===== config.mk =====
export PLATFORM = asap7
export DESIGN_NAME = lcd_char_ctrl
export DESIGN_NICKNAME = d
export VERILOG_FILES = /design/src/rtl/lcd_char_ctrl.sv
export SDC_FILE = /design/constraint.sdc
export NUM_CORES = 1
export LEC_CHECK = 0
export ABC_AREA = 1
export BUFFER_PORTS_ARGS = -buffer_cell BUFx4_ASAP7_75t_R
export CAP_MARGIN = 20
export CORE_MARGIN = 1.5
export CORE_UTILIZATION = 50
export CORNER = WC
export CTS_CLUSTER_DIAMETER = 5
export DETAILED_ROUTE_END_ITERATION = 12
export GPL_ROUTABILITY_DRIVEN = 0
export GPL_TIMING_DRIVEN = 0
export PLACE_DENSITY = 0.74
export SETUP_SLACK_MARGIN = 15.0
export SLEW_MARGIN = 25
export SYNTH_ARGS = -nofsm -noshare
export SYNTH_HDL_FRONTEND = slang
export SYNTH_SLANG_ARGS = --single-unit

===== constraint.sdc =====
# times in ps, capacitances in fF
create_clock -name CLOCK_50 -period 1008 [get_ports CLOCK_50]
set_clock_uncertainty 5 [all_clocks]
set_input_delay 50.4 -clock CLOCK_50 [delete_from_list [all_inputs] [get_ports CLOCK_50]]
set_output_delay 50.4 -clock CLOCK_50 [all_outputs]
set_load 3 [all_outputs]

===== src/rtl/lcd_char_ctrl.sv =====
// lcd_char_ctrl: HD44780-style character LCD controller.
//   After reset it waits PWRUP_CYCLES and then sends the 5-byte init sequence
//   on its own. After that it drains a command/data FIFO onto the LCD pins,
//   giving each byte a SETUP / EN pulse / HOLD cycle. Every timer is loaded
//   with N-1 and counts down to 0, so each phase lasts exactly N clocks.
//
// Optional feature (macro LCD_CHAR_CTRL_WRAP_EN): the controller tracks the
//   cursor position. When a line fills up, it inserts a set-DDRAM-address
//   command that moves the cursor to the start of the next line.
//
// Ports:
//   CLOCK_50    in   system clock
//   RESET       in   synchronous active-high reset
//   wr_valid    in   write request
//   wr_rs       in   1 = character data, 0 = command
//   wr_data     in   byte to send
//   wr_ready    out  FIFO not full (registered)
//   init_done   out  init sequence complete
//   busy        out  engine active or FIFO non-empty
//   fifo_count  out  occupied FIFO entries
//   LCD_DATA    out  LCD data bus
//   LCD_RW      out  read/write select, tied to 0 (write only)
//   LCD_RS      out  register select
//   LCD_EN      out  enable strobe
//   LCD_ON      out  panel power
//   LCD_BLON    out  backlight
//
// State table:
//   PWRUP  | power-up wait before the first init write
//   ISETUP | init byte driven, EN low (1 clk)
//   IPULSE | init byte strobe, EN high
//   IHOLD  | init byte execution time
//   IDLE   | waiting for a FIFO entry (or an inserted wrap command)
//   SETUP  | byte driven, EN low (1 clk)
//   PULSE  | strobe, EN high
//   HOLD   | execution time (clear/home get the long hold)
module lcd_char_ctrl #(
  parameter int PWRUP_CYCLES   = 750000,
  parameter int EN_CYCLES      = 25,
  parameter int CMD_CYCLES     = 2500,
  parameter int CLR_CYCLES     = 82000,
  parameter int FIFO_DEPTH     = 16,
  parameter int CHARS_PER_LINE = 16,
  parameter int LINES          = 2
) (
  input  logic                          CLOCK_50,
  input  logic                          RESET,
  input  logic                          wr_valid,
  input  logic                          wr_rs,
  input  logic [7:0]                    wr_data,
  output logic                          wr_ready,
  output logic                          init_done,
  output logic                          busy,
  output logic [$clog2(FIFO_DEPTH):0]   fifo_count,
  output logic [7:0]                    LCD_DATA,
  output logic                          LCD_RW,
  output logic                          LCD_RS,
  output logic                          LCD_EN,
  output logic                          LCD_ON,
  output logic                          LCD_BLON
);

  localparam int AW = $clog2(FIFO_DEPTH);
  localparam int M1 = (PWRUP_CYCLES > CLR_CYCLES) ? PWRUP_CYCLES : CLR_CYCLES;
  localparam int M2 = (CMD_CYCLES > EN_CYCLES) ? CMD_CYCLES : EN_CYCLES;
  localparam int MAXC = (M1 > M2) ? M1 : M2;
  localparam int TW = $clog2(MAXC) + 1;
  localparam logic [AW:0] FULL = (AW + 1)'(FIFO_DEPTH);

  if (FIFO_DEPTH < 2 || (FIFO_DEPTH & (FIFO_DEPTH - 1)) != 0) begin : g_bad_depth
    $error("lcd_char_ctrl: FIFO_DEPTH must be a power of two >= 2");
  end
  if (LINES < 1 || LINES > 2 || CHARS_PER_LINE < 1 || CHARS_PER_LINE > 64) begin : g_bad_geom
    $error("lcd_char_ctrl: LINES must be 1 or 2, CHARS_PER_LINE 1..64");
  end

  typedef enum logic [2:0] {
    S_PWRUP, S_ISETUP, S_IPULSE, S_IHOLD, S_IDLE, S_SETUP, S_PULSE, S_HOLD
  } state_t;

  state_t          state, state_next;
  logic [TW-1:0]   tmr, tmr_load_val, hold_len;
  logic            tmr_load, tmr_zero;
  logic [2:0]      rom_idx;
  logic [7:0]      cur_data, ld_data;
  logic            cur_rs, ld_rs, ld;
  logic            init_adv, init_fin, lcd_on;
  logic [8:0]      mem [FIFO_DEPTH];
  logic [AW-1:0]   wr_ptr, rd_ptr;
  logic [AW:0]     count_next;
  logic            push, pop;

  function automatic logic [7:0] rom_byte(input logic [2:0] i);
    case (i)
      3'd0, 3'd1: rom_byte = 8'h38;
      3'd2:       rom_byte = 8'h0C;
      3'd3:       rom_byte = 8'h01;
      default:    rom_byte = 8'h06;
    endcase
  endfunction

  assign tmr_zero = (tmr == '0);
  assign hold_len = (!cur_rs && (cur_data == 8'h01 || cur_data == 8'h02 || cur_data == 8'h03))
                    ? TW'(CLR_CYCLES - 1) : TW'(CMD_CYCLES - 1);

  assign push       = wr_valid & wr_ready;
  assign count_next = fifo_count + {{AW{1'b0}}, push} - {{AW{1'b0}}, pop};

`ifdef LCD_CHAR_CTRL_WRAP_EN
  logic [6:0] col;
  logic       line, line_next, wrap_pending, ins;
  logic [7:0] wrap_cmd;

  assign line_next = (LINES == 2) ? ~line : 1'b0;
  assign wrap_cmd  = line_next ? 8'hC0 : 8'h80;
`endif

  always_comb begin
    state_next   = state;
    tmr_load     = 1'b0;
    tmr_load_val = '0;
    pop          = 1'b0;
    ld           = 1'b0;
    ld_data      = cur_data;
    ld_rs        = cur_rs;
    init_adv     = 1'b0;
    init_fin     = 1'b0;
`ifdef LCD_CHAR_CTRL_WRAP_EN
    ins          = 1'b0;
`endif
    case (state)
      S_PWRUP: if (tmr_zero) begin
        state_next = S_ISETUP;
        ld         = 1'b1;
        ld_data    = rom_byte(3'd0);
        ld_rs      = 1'b0;
      end
      S_ISETUP: begin
        state_next   = S_IPULSE;
        tmr_load     = 1'b1;
        tmr_load_val = TW'(EN_CYCLES - 1);
      end
      S_IPULSE: if (tmr_zero) begin
        state_next   = S_IHOLD;
        tmr_load     = 1'b1;
        tmr_load_val = hold_len;
      end
      S_IHOLD: if (tmr_zero) begin
        if (rom_idx == 3'd4) begin
          state_next = S_IDLE;
          init_fin   = 1'b1;
        end else begin
          state_next = S_ISETUP;
          init_adv   = 1'b1;
          ld         = 1'b1;
          ld_data    = rom_byte(rom_idx + 3'd1);
          ld_rs      = 1'b0;
        end
      end
      S_IDLE: begin
`ifdef LCD_CHAR_CTRL_WRAP_EN
        // A pending wrap command takes priority over the FIFO head.
        if (wrap_pending) begin
          ins        = 1'b1;
          ld         = 1'b1;
          ld_data    = wrap_cmd;
          ld_rs      = 1'b0;
          state_next = S_SETUP;
        end else
`endif
        if (fifo_count != '0) begin
          pop        = 1'b1;
          ld         = 1'b1;
          ld_data    = mem[rd_ptr][7:0];
          ld_rs      = mem[rd_ptr][8];
          state_next = S_SETUP;
        end
      end
      S_SETUP: begin
        state_next   = S_PULSE;
        tmr_load     = 1'b1;
        tmr_load_val = TW'(EN_CYCLES - 1);
      end
      S_PULSE: if (tmr_zero) begin
        state_next   = S_HOLD;
        tmr_load     = 1'b1;
        tmr_load_val = hold_len;
      end
      S_HOLD: if (tmr_zero) state_next = S_IDLE;
      default: state_next = S_PWRUP;
    endcase
  end

  always_ff @(posedge CLOCK_50) begin
    if (RESET) begin
      state      <= S_PWRUP;
      tmr        <= TW'(PWRUP_CYCLES - 1);
      rom_idx    <= '0;
      cur_data   <= '0;
      cur_rs     <= 1'b0;
      init_done  <= 1'b0;
      lcd_on     <= 1'b0;
      wr_ptr     <= '0;
      rd_ptr     <= '0;
      fifo_count <= '0;
      wr_ready   <= 1'b1;
    end else begin
      state  <= state_next;
      lcd_on <= 1'b1;
      if (tmr_load)
        tmr <= tmr_load_val;
      else if (!tmr_zero)
        tmr <= tmr - 1'b1;
      if (ld) begin
        cur_data <= ld_data;
        cur_rs   <= ld_rs;
      end
      if (init_adv) rom_idx <= rom_idx + 3'd1;
      if (init_fin) init_done <= 1'b1;
      if (push) wr_ptr <= wr_ptr + 1'b1;
      if (pop)  rd_ptr <= rd_ptr + 1'b1;
      fifo_count <= count_next;
      // Registered full flag: a pop on a full FIFO frees the slot only from the next cycle.
      wr_ready   <= (count_next != FULL);
    end
  end

  always_ff @(posedge CLOCK_50) begin
    if (push) mem[wr_ptr] <= {wr_rs, wr_data};
  end

`ifdef LCD_CHAR_CTRL_WRAP_EN
  // The tracker follows every byte taken from IDLE, including the inserted
  // command: its bit-7 address load moves the cursor to (0, line_next).
  always_ff @(posedge CLOCK_50) begin
    if (RESET) begin
      col          <= '0;
      line         <= 1'b0;
      wrap_pending <= 1'b0;
    end else if (pop || ins) begin
      if (ins) wrap_pending <= 1'b0;
      if (ld_rs) begin
        col <= col + 7'd1;
        if (col + 7'd1 == 7'(CHARS_PER_LINE)) wrap_pending <= 1'b1;
      end else if (ld_data == 8'h01 || ld_data == 8'h02 || ld_data == 8'h03) begin
        col  <= '0;
        line <= 1'b0;
      end else if (ld_data[7]) begin
        col  <= {1'b0, ld_data[5:0]};
        line <= ld_data[6];
      end
    end
  end

  assign busy = !(state == S_IDLE && fifo_count == '0 && init_done && !wrap_pending);
`else
  assign busy = !(state == S_IDLE && fifo_count == '0 && init_done);
`endif

  assign LCD_DATA = cur_data;
  assign LCD_RS   = cur_rs;
  assign LCD_EN   = (state == S_IPULSE) || (state == S_PULSE);
  assign LCD_RW   = 1'b0;
  assign LCD_ON   = lcd_on;
  assign LCD_BLON = lcd_on;

endmodule

=== Word level (Yosys, flattened, before mapping) ===
Memory sizes are Yosys's and may differ from the RTL's. A register that Yosys moved wholly into a read port is not among the register bits.
Index checks and enable logic that the tools add are counted.

* Bits in writable memories: 144
* Bits in registers: 52
* Memories: 1
* Word-level logic and storage cells: 101
* Input port bits: 12

{| class="wikitable"
|+ Memory list
! memory !! depth !! width !! read ports !! clocked after memory_dff !! wr ports !! line !! source
|-
| mem || 16 || 9 || 1 || 1 || 1 || 88 || <nowiki>logic [8:0] mem [FIFO_DEPTH];</nowiki>
|}

* Bitwise operators: 1
* Equal/unequal tests: 23
* Reduce and logical (&&, ||, !) cells: 19
* $add $sub $neg: 6
* Multiplexer cells: 40

{| class="wikitable"
|+ Operator list
! operator !! number
|-
| 21-bit two-way mux || 2
|-
| 17-bit two-way mux || 2
|-
| 17-bit one-hot mux with 2 select lines || 1
|-
| 8-bit two-way mux || 4
|-
| 3-bit one-hot mux with 8 select lines || 1
|-
| 8-bit one-hot mux with 3 select lines || 1
|-
| 21-bit zero test || 1
|-
| 3-bit two-way mux || 7
|-
| 21-bit by 1-bit subtractor with 21-bit output (second input constant) || 1
|-
| 6-bit one-hot mux with 3 select lines || 1
|-
| 8-bit by 2-bit == test with 1-bit output (second input constant) || 2
|-
| 1-bit two-way mux || 16
|-
| 2-bit inequality test (second input constant) || 8
|-
| 3-bit == test (second input constant) || 5
|-
| 3-bit by 2-bit == test with 1-bit output (second input constant) || 4
|-
| 6-bit AND reduction || 2
|-
| 4-bit by 1-bit adder with 4-bit output (second input constant) || 2
|-
| 8-bit by 1-bit == test with 1-bit output (second input constant) || 1
|-
| 4-bit two-way mux || 2
|-
| 3-bit by 1-bit == test with 1-bit output (second input constant) || 2
|-
| 3-bit zero test || 2
|-
| 1-bit one-hot mux with 3 select lines || 2
|-
| 2-bit OR reduction || 3
|-
| 5-bit by 1-bit adder with 5-bit output || 1
|-
| 11 further kinds || 16
|}

=== Logic depth before layout (Yosys ltp) ===
Gate-level depths: netlist of run 1.

* Depth in word-level cells: 8
* Mapped depth: 14
* Depth with buffers taken out: 13

=== Least setup slack after synthesis of run 1 ===
OpenSTA, ideal clock, no wires.

* Path type: reg-to-reg
* Start point: register state[1]
* End point: register wr_ready
* Clock period less this slack: 589.1 ps
* Cell stages (with the launch flop): 15
* Setup slack: 418.9 ps
* Setup time: 27.7 ps
* Arrival: 556.4 ps
* Cells stage by stage: DFFHQNx1 > INVx2 > OR3x1 > BUFx3 > NOR2x2 > XOR2x2 > OR2x2 > FAx1 > INVx1 > NAND2x1 > AO21x1 > XOR2x2 > NOR2x1 > NAND2x1 > OR2x2

* Cells in the longest elaborated chain, start to end: 4

{| class="wikitable"
|+ Ends and longest elaborated chain
! item !! line !! source
|-
| start: declaration || 81 || <nowiki>state_t state, state_next;</nowiki>
|-
| start signal: assignment || 208 || <nowiki>state <= state_next;</nowiki>
|-
| 3-bit == test || 131 || <nowiki>case (state)</nowiki>
|-
| 1-bit two-way mux || 131 ||
|-
| 5-bit by 1-bit subtractor with 5-bit output || 107 || <nowiki>assign count_next = fifo_count + {{AW{1'b0}}, push} - {{AW{1'b0}}, pop};</nowiki>
|-
| 5-bit inequality test || 224 || <nowiki>wr_ready <= (count_next != FULL);</nowiki>
|-
| end signal: assignment || 224 ||
|-
| end: declaration || 51 || <nowiki>output logic wr_ready,</nowiki>
|}

Every way passes these cells.
A chain may end at the register's enable or synchronous reset.

=== Final worst setup path of run 1 ===
* Start point: register state[0]
* End point: register wr_ready

Same word-level chain as after synthesis.

==> summary.md, run 1 <==
| Metric | Value |
|---|---|
| Core area | `282 µm²` |
| Post-place setup slack | `roughly 370 ps` |
| Post-synthesis xor/xnor area fraction | `roughly 1.7%` |
| CP Data Required Time | `about 1100 ps` |
| Storage cell area | `roughly 58 µm²` |
| RR Startpoint | `state[0]` |
| Top layer in use | `M5` |
| Routed Antenna Nets | `0` |
| Hold Violations, Final | `0` |
| Count of pins over their slew limit | `0` |
| Wire length on M2 | `1.23 mm` |
| Simple-gate share of the synthesized area | `22.2%` |
| Clock Path Buffers | `2` |
| Htree depth | `4` |
| I/O Pins | `33` |
| Total GRT Usage | `9.51%` |
| Hold EP | `wr_ptr[0]` |
| Total length of routed wires | `3.04 mm` |
| YS warnings | `1` |
| Hold Slack | `8.94 ps` |
| LEAKAGE | `2100 nW` |
| Worst Path Arrival | `740 ps` |
| Crit Path Max Fanout | `7` |
| Fin Setup TNS | `0 ps` |
| Pre-antenna DRT Iters | `4` |
| Worst Tran Pin Value | `204 ps` |
| Filler Cells Inserted | `1462` |
| Adder-Cell Fraction of Synth Area | `0.236%` |
| Wire length on M3 | `1.45 mm` |
| Reg2Reg Setup Slack | `approximately 370 ps` |
| Worst setup SP type | `register` |
| Syn_nets | `1120` |
| Number of antenna diodes | `0` |
| Wire per inst | `2.31 µm` |
| TritonCTS Buffers | `17` |
| Post-CTS Hold Buffers | `21` |
| Sequential area share after synthesis | `41.0%` |
| Gr ovfl total | `0` |
| Area Growth Syn to Fin | `11.2%` |
| Die H | `roughly 20 µm` |
| Worst-Skew Late Latency | `131 ps` |
| Final nets | `1191` |
| Pwr/cell area | `3290 mW/mm²` |
| Post-synthesis instance total | `1107` |
| Clock sinks | `200` |
| FP Rows | `62` |
| Worst r2r dst | `wr_ready` |
| CTS tree | `done` |
| Max frequency | `between 1500 and 2000 MHz` |
| Crit. End Element | `register` |
| #FFs+latches synth | `200` |
| Slew HR | `36.3%` |
| Worst R2R Path Depth | `14` |
| Share of cells above drive strength 1 | `between 20% and 30%` |
| VDD IR max | `approximately 1.5 mV` |
| Port Buffers | `31` |
| Vias | `9739` |
| HPWL Detailed | `2.20 mm` |
| Final Util | `56.1%` |
| Starting DRT DRC Count | `208` |
| Vias in the first global route | `8854` |
| Chip Width | `slightly below 20 µm` |
| Wire length on M4 | `315 µm` |
| Hold Crit Depth | `4` |
| Main combinational cell family by area after synthesis | `compound AO/OA/AOI/OAI gates` |
| Hold Crit Start | `wr_valid` |
| Largest net degree at the start of global routing | `20` |
| Via density | `approximately 7.4` |
| Final min period | `637 ps` |
| Wire length of the first global-routing pass | `4.70 mm` |
| Worst hold path type | `input port to register` |
| Die area | `395 µm²` |
| Final setup vio count | `0` |
| Initial Util | `between 50% and 60%` |
| Most frequent cells in the layout | `AO21x1, DFFHQNx1, NOR2x1` |
| Slack of the critical path | `~370 ps` |
| Commonest non-fill, non-tap cell in the layout | `AO21x1` |
| Synth Cell Area | `about 140 µm²` |
| Distinct cells, synth | `36` |
| Status | `complete, no violations` |
| Worst Setup Path Type | `register to register` |
| Period utilisation layout | `~63%` |
| Max Cap Viol | `0` |
| Post-synthesis average cell area | `0.128 µm²` |
| Clock root buffer | `BUFx4` |
| Tot Pwr | `0.520 mW` |
| Setup Fix Bufs, Post-CTS | `0` |
| Multi-input gate area | `roughly 75 µm²` |
| Compound-Gate Fraction of Synth Area | `between 20% and 30%` |
| Clock-pin slew on the worst setup and hold paths | `30 ps` |
| # DRC | `0` |
| RSZ-0062 raised after global routing | `false` |
| Cts repair resizes | `0` |
stage by stage:
step,cells,area (µm²)
after floorplan,1107,142
after global placement,1262,149
after detailed placement,1262,149
after CTS,1315,158
after global routing,1315,158
final,1315,158
Yosys cell counts (all sizes together):
cell type | n | area share (%)
AND2 | 39 | 2.5
OA21 | 20 | 1.4
AOI211 | 1 | 0.12
MAJ | 1 | 0.092
TIELO | 1 | 0.031
OR4 | 2 | 0.14
BUF | 76 | 4.2
XNOR2 | 5 | 0.56
NOR2 | 181 | 11
FA | 1 | 0.14
OAI21 | 51 | 4.2
AOI21 | 83 | 6.8
AO22 | 1 | 0.092
XOR2 | 10 | 1.1
AND4 | 3 | 0.22
OAI22 | 1 | 0.10
OR2 | 4 | 0.25
DFFHQN | 200 | 41
AO21 | 255 | 16
NOR3 | 2 | 0.32
NAND3 | 10 | 1.4
OR3 | 2 | 0.12
NAND2 | 60 | 4.0
AND3 | 30 | 1.9
INV | 68 | 2.2
worst max path at each step:
stage	depth (start not counted)	slack [ps]	end	from
CTS	14	369	wr_ready	state[0]
global route	14	346	wr_ready	state[0]
global placement	14	384	wr_ready	state[0]
floorplan	14	419	wr_ready	state[1]
finish	14	371	wr_ready	state[0]
detailed placement	14	374	wr_ready	state[1]
metal layers:
metal	track usage (%)	vias to the layer above
M1	-	3792
M2	23.5	5316
M3	18.6	589
M4	2.50	42
M5	1.66	0
M6	0	0
M7	0	-
flip-flops by register name (all words and copies together) (netlist names), named ones only:
signal      flops
mem           144
LCD_RS          1
state           3
wr_ready        1
tmr            21
LCD_BLON        1
wr_ptr          4
LCD_DATA        8
fifo_count      5
init_done       1
rom_idx         3
rd_ptr          4
worst max-delay path, stage by stage (launching register included):
cell and delay (ps):
DFFHQNx1 104, INVx2 35, OR3x1 50, BUFx3 48, NOR2x2 31, XOR2x2 49, OR2x2 39, FAx1 39
INVx1 35, NAND2x1 34, AO21x1 35, XOR2x2 36, NOR2x1 19, NAND2x1 24, OR2x2 29
cells by family after synthesis:
| family | Yosys count |
|---|---|
| AO/OA/AOI/OAI | 412 |
| AND/OR/NAND/NOR | 333 |
| flip-flops | 200 |
| buffers and inverters | 144 |
| XOR/XNOR | 15 |
| adder cells (fa/ha/maj) | 2 |
| other | 1 |
power breakdown:
| group | switching (mW) | internal, mW | leakage, nW |
|---|---|---|---|
| sequential | 0.0199 | 0.234 | 625 |
| clock | 0.0761 | 0.0893 | 128 |
| combinational | 0.0444 | 0.0538 | 1340 |
area by class of cell:
type                       instances  area share (%)
multi-input combinational        762            47.2
sequential                       200            36.9
buffer                            76            3.80
clock buffer                      22            3.16
timing repair buffer              52            2.97
tap                              124            2.29
inverter                          68            1.98
clock inverter                    10            1.66
tie                                1          0.0277
Power figures use the tool's default switching activity.
==> run 2, diff against run 1 <==
==> constraint.sdc (replaced) <==
# times in ps, capacitances in fF
create_clock -name CLOCK_50 -period 615 [get_ports CLOCK_50]
set_clock_uncertainty 5 [all_clocks]
set_input_delay 30.75 -clock CLOCK_50 [delete_from_list [all_inputs] [get_ports CLOCK_50]]
set_output_delay 30.75 -clock CLOCK_50 [all_outputs]
set_load 3 [all_outputs]
==> summary.md, run 2 (synthesized netlist as in run 1, its figures left out) <==
| Metric | Value |
|---|---|
| Worst Tran Pin Value | `approximately 210 ps` |
| CP Data Required Time | `717 ps` |
| Grt M2 use | `23.5%` |
| RR Startpoint | `state[0]` |
| Final min period | `between 500 and 600 ps` |
| Area Growth Syn to Fin | `11.9%` |
| Final nets | `1203` |
| FP Rows | `62` |
| Reg2Reg Setup Slack | `40 ps` |
| HPWL Detailed | `2.20 mm` |
| Initial Util | `50.4%` |
| Slew HR | `35.9%` |
| Total GRT Usage | `9.55%` |
| Hold Crit Start | `RESET` |
| Gr ovfl total | `0` |
| Period utilisation layout | `93.5%` |
| Worst hold path type | `input port to register` |
| Placed cell area | `149 µm²` |
| Clock root buffer | `BUFx4` |
| Max FFs per register | `144` |
| Storage cell area | `58.3 µm²` |
| Most frequent cells in the layout | `AO21x1, DFFHQNx1, NOR2x1` |
| Post-place setup slack | `-19.1 ps` |
| Clock Path Buffers | `2` |
| Worst r2r dst | `wr_ready` |
| Wire length of the first global-routing pass | `4.73 mm` |
| RSZ-0062 raised after global routing | `false` |
| Port Buffers | `31` |
| Hold EP | `fifo_count[4]` |
| Pwr/cell area | `~5400 mW/mm²` |
| # DRC | `0` |
| TritonCTS Buffers | `17` |
| VDD IR max | `2.49 mV` |
| Pre-antenna DRT Iters | `4` |
| Number of antenna diodes | `0` |
| Max frequency | `1740 MHz` |
| Hold Violations, Final | `0` |
| Final Cell Area | `around 160 µm²` |
| Crit. End Element | `register` |
| Worst Setup Path Type | `register to register` |
| Multi-input gate area | `74.8 µm²` |
| Crit Path Max Fanout | `5` |
| I/O Pins | `33` |
| Core area | `282 µm²` |
| Vias in the first global route | `8918` |
| Total length of routed wires | `3.05 mm` |
| Worst-Skew Late Latency | `131 ps` |
| Hold Crit Depth | `4` |
| Die area | `395 µm²` |
| Htree depth | `4` |
| Die H | `19.9 µm` |
| Max Cap Viol | `0` |
| Via density | `7.39` |
| Filler Cells Inserted | `1460` |
| Clock-pin slew on the worst setup and hold paths | `about 31 ps` |
| Largest net degree at the start of global routing | `20` |
| CTS tree | `done` |
| Slack of the critical path | `39.9 ps` |
| Worst R2R Path Depth | `14` |
| Worst Path Arrival | `677 ps` |
| Worst setup SP type | `register` |
| Vias | `9813` |
| Gr busiest metal | `M2` |
| M4 track demand over resource | `under 10%` |
| Count of pins over their slew limit | `0` |
| Final setup vio count | `0` |
| Clock sinks | `200` |
| Share of cells above drive strength 1 | `23.4%` |
| Starting DRT DRC Count | `roughly 220` |
| Routed Antenna Nets | `0` |
| M3 Usage GRT | `18.8%` |
| Chip Width | `19.9 µm` |
| Commonest non-fill, non-tap cell in the layout | `AO21x1` |
| Largest Register | `mem` |
| Wire per inst | `2.30 µm` |
| LEAKAGE | `between 2000 and 2500 nW` |
| Status | `complete, no violations` |
[run 2: cell types whose count changed in the layout (fill, tap and decap cells not counted), sizes merged]
cell | previous run | this run
BUF | 150 | 162
[run 2: layout make-up]
cell class              instances  share of cell area [%]
multi-input cells             762                    47.0
flip-flops and latches        200                    36.7
clock inverters                10                    1.65
plain buffers                  76                    3.81
repair buffers                 64                    3.50
clock buffers                  22                    3.14
well taps                     124                    2.27
tie cells                       1                  0.0275
inverters                      68                    1.97
[run 2: timing repair]
action                                 4_1_cts  5_1_grt
resized for setup                            1        2
hold buffers                                23        0
endpoints found under the hold margin       77        0
setup endpoints to repair                    2        1
pin swaps                                    1        3
gates cloned                                 0        0
setup buffers                                7        3
[run 2: metrics by stage]
step | hold slack [ps] | total power [mW] | std cells | TNS, ps | util (%)
floorplan | 38.5 | 0.564 | 1107 | 0 | -
global placement | 84.6 | 0.586 | 1262 | -9.34 | 52.8
detailed placement | 84.3 | 0.587 | 1262 | -19.1 | 52.8
CTS | 2.49 | 0.854 | 1324 | 0 | 56.3
global route | 1.42 | 0.874 | 1327 | 0 | 56.4
finish | 1.93 | 0.854 | 1327 | 0 | 56.4
[run 2: critical path, cell delays in order, from the launching register on]
cell	delay (ps)
DFFHQNx1	91
INVx2	17
OR3x1	49
BUFx6f	31
NOR2x2	23
XOR2x2	48
OR2x2	41
FAx1	45
INVx1	35
NAND2x1	29
AO21x1	33
XOR2x2	37
NOR2x1	20
NAND2x1	21
OR2x2	28
[run 2: per-layer routing]
metal	part of all wire (%)	routed length (µm)
M2	41	1250
M3	48	1450
M4	10	307
M5	1.3	41
M6	0	0
M7	0	0
[run 2: worst max-delay path by stage]
| stage | startpoint | end | slack (ps) | cells after the start |
|---|---|---|---|---|
| after detailed placement | state[1] | wr_ready | -19 | 14 |
| after CTS | state[1] | wr_ready | 17 | 14 |
| after floorplan | state[1] | wr_ready | 26 | 14 |
| after global placement | state[0] | wr_ready | -9 | 14 |
| final | state[0] | wr_ready | 40 | 14 |
| after global routing | state[0] | wr_ready | 17 | 14 |
[run 2: power by group]
group          internal, mW  switching (mW)  leakage (nW)
registers             0.384          0.0317           625
clock network         0.146           0.125           128
logic                0.0905          0.0744          1360
==> run 3, diff against run 2 <==
--- a/config.mk
+++ b/config.mk
@@ -6,16 +6,17 @@
 export NUM_CORES = 1
 export LEC_CHECK = 0
 export ABC_AREA = 1
-export BUFFER_PORTS_ARGS = -buffer_cell BUFx4_ASAP7_75t_R
 export CAP_MARGIN = 20
 export CORE_MARGIN = 1.5
 export CORE_UTILIZATION = 50
 export CORNER = WC
 export CTS_CLUSTER_DIAMETER = 5
 export DETAILED_ROUTE_END_ITERATION = 12
+export DONT_BUFFER_PORTS = 1
 export GPL_ROUTABILITY_DRIVEN = 0
 export GPL_TIMING_DRIVEN = 0
-export PLACE_DENSITY = 0.74
+export HOLD_SLACK_MARGIN = 10.0
+export PLACE_DENSITY = 0.73
 export SETUP_SLACK_MARGIN = 15.0
 export SLEW_MARGIN = 25
 export SYNTH_ARGS = -nofsm -noshare
==> summary.md, run 3 (synthesized netlist as in run 1, its figures left out) <==
| Metric | Value |
|---|---|
| Final min period | `585 ps` |
| Worst setup SP type | `register` |
| Clock root buffer | `BUFx4` |
| Hold Violations, Final | `0` |
| Final Util | `56.3%` |
| LEAKAGE | `2060 nW` |
| Number of antenna diodes | `0` |
| Clock Path Buffers | `2` |
| Final nets | `between 1k and 1.5k` |
| Final setup vio count | `0` |
| Starting DRT DRC Count | `195` |
| Max frequency | `1710 MHz` |
| TritonCTS Buffers | `17` |
| Gate power share | `20.2%` |
| VDD IR max | `2.16 mV` |
| Wire length of the first global-routing pass | `around 4.7 mm` |
| Worst Path Arrival | `702 ps` |
| Worst hold path type | `input port to register` |
| Commonest non-fill, non-tap cell in the layout | `AO21x1` |
| HPWL Detailed | `2.18 mm` |
| Share of cells above drive strength 1 | `24.0%` |
| Multi-input gate area | `74.8 µm²` |
| Max FFs per register | `144` |
| Final Cell Area | `159 µm²` |
| Largest net degree at the start of global routing | `21` |
| Worst-Skew Late Latency | `134 ps` |
| Total length of routed wires | `3.07 mm` |
| Int Pwr | `0.595 mW` |
| Die H | `19.9 µm` |
| Largest delay contributor family on the critical path | `simple AND/OR/NAND/NOR gates` |
| Pre-antenna DRT Iters | `4` |
| Critical path cell sequence | `INVx2, OR3x1, BUFx6f, NOR2x2, XOR2x2, OR2x2, FAx1, INVx1, BUFx2, AO21x1, XOR2x2, OR3x1, OR2x2` |
| I/O Pins | `33` |
| Total GRT Usage | `under 10%` |
| Initial Util | `roughly half` |
| Htree depth | `4` |
| Crit path buf inv count | `4` |
| Sw Share | `28.3%` |
| Pwr/cell area | `5250 mW/mm²` |
| Routed Antenna Nets | `0` |
| Port Buffers | `0` |
| Worst Setup Path Type | `register to register` |
| Filler Cells Inserted | `1436` |
| Die area | `395 µm²` |
| Area Growth Syn to Fin | `11.6%` |
| Status | `complete, no violations` |
| Worst Tran Pin Value | `202 ps` |
| Period utilisation layout | `95.1%` |
| Crit. End Element | `register` |
| CP Data Required Time | `732 ps` |
| Seq pwr share | `approximately half` |
| Slew HR | `36.8%` |
| Gr ovfl total | `0` |
| Placed cell area | `around 150 µm²` |
| Net load switching power | `0.236 mW` |
| Count of pins over their slew limit | `0` |
| Storage cell area | `58.3 µm²` |
| Wire per inst | `2.29 µm` |
| Chip Width | `19.9 µm` |
| Most frequent cells in the layout | `AO21x1, DFFHQNx1, NOR2x1` |
| Clock network fraction of total power | `29.9%` |
| # DRC | `0` |
| CP max stage delay | `roughly 91 ps` |
| Clock sinks | `200` |
| Vias in the first global route | `a little under 9k` |
| CTS tree | `done` |
| Via density | `7.34` |
| Crit path max-delay cell type | `DFFHQNx1` |
| Largest Register | `mem` |
| Clock-pin slew on the worst setup and hold paths | `29 ps` |
| Max Cap Viol | `0` |
| FP Rows | `62` |
| RSZ-0062 raised after global routing | `false` |
| Crit Path Max Fanout | `7` |
| Core area | `282 µm²` |
| Vias | `9812` |
==> run 3: changes by cell type in the layout (fill, tap and decap cells not counted), sizes merged <==
| cell | previous run | this run |
|---|---|---|
| BUF | 162 | 169 |
| CKINVDC | 7 | 9 |
| INV | 71 | 72 |
==> run 3: repair_timing <==
action	CTS	global route
resized for setup	1	2
setup buffers	7	4
setup endpoints to repair	2	1
pin swaps	0	2
hold endpoints to repair	196	0
hold buffers	63	0
==> run 3: metal layers <==
metal,global-route usage [%],wire [µm],vias up,part of all wire (%)
M4,2.66,322,37,10
M2,23.6,1250,5373,41
M5,1.40,37,0,1.2
M7,0,0,-,0
M3,18.7,1460,565,48
M6,0,0,0,0
M1,-,-,3837,-
==> run 3: final timing paths <==
kind | slack (ps) | end | depth (start not counted) | from
worst max-delay path | 30 | wr_ready | 13 | state[0]
worst min-delay path | 15 | tmr[20] | 6 | RESET
worst max register to register | 30 | wr_ready | 13 | state[0]
worst min register to register | 96 | register | 2 | rd_ptr[3]
==> run 3: tightest hold or removal path, delay by kind of cell <==
family | cells | cell delay, ps
buffers and inverters | 4 | 101
AND/OR/NAND/NOR | 2 | 39
==> run 3: power by group through the flow <==
stage | clock [mW] | combinational, mW | sequential (mW)
2_1_floorplan | 0 | 0.139 | 0.425
3_3_place_gp | 0 | 0.151 | 0.428
3_5_place_dp | 0 | 0.152 | 0.428
4_1_cts | 0.250 | 0.167 | 0.416
5_1_grt | 0.260 | 0.176 | 0.419
6_report | 0.249 | 0.168 | 0.416
==> run 3: cell type report <==
type,instances,share of cell area [%]
clock inverter,13,2.19
clock buffer,19,2.47
buffer,76,3.82
tap,124,2.28
inverter,68,1.98
timing repair buffer,74,3.40
tie,1,0.0276
multi-input combinational,762,47.1
sequential,200,36.7
==> run 3: stage by stage <==
stage / cells / TNS, ps / setup WS, ps / total power [mW] / hold WS, ps
floorplan: 1107 / 0 / 25.9 / 0.564 / 38.5
global placement: 1231 / -15.1 / -15.1 / 0.579 / 39.0
detailed placement: 1231 / -21.3 / -21.3 / 0.580 / 39.2
CTS: 1333 / 0 / 19.8 / 0.833 / 12.5
global route: 1337 / 0 / 13.5 / 0.854 / 10.6
finish: 1337 / 0 / 30.2 / 0.833 / 15.0
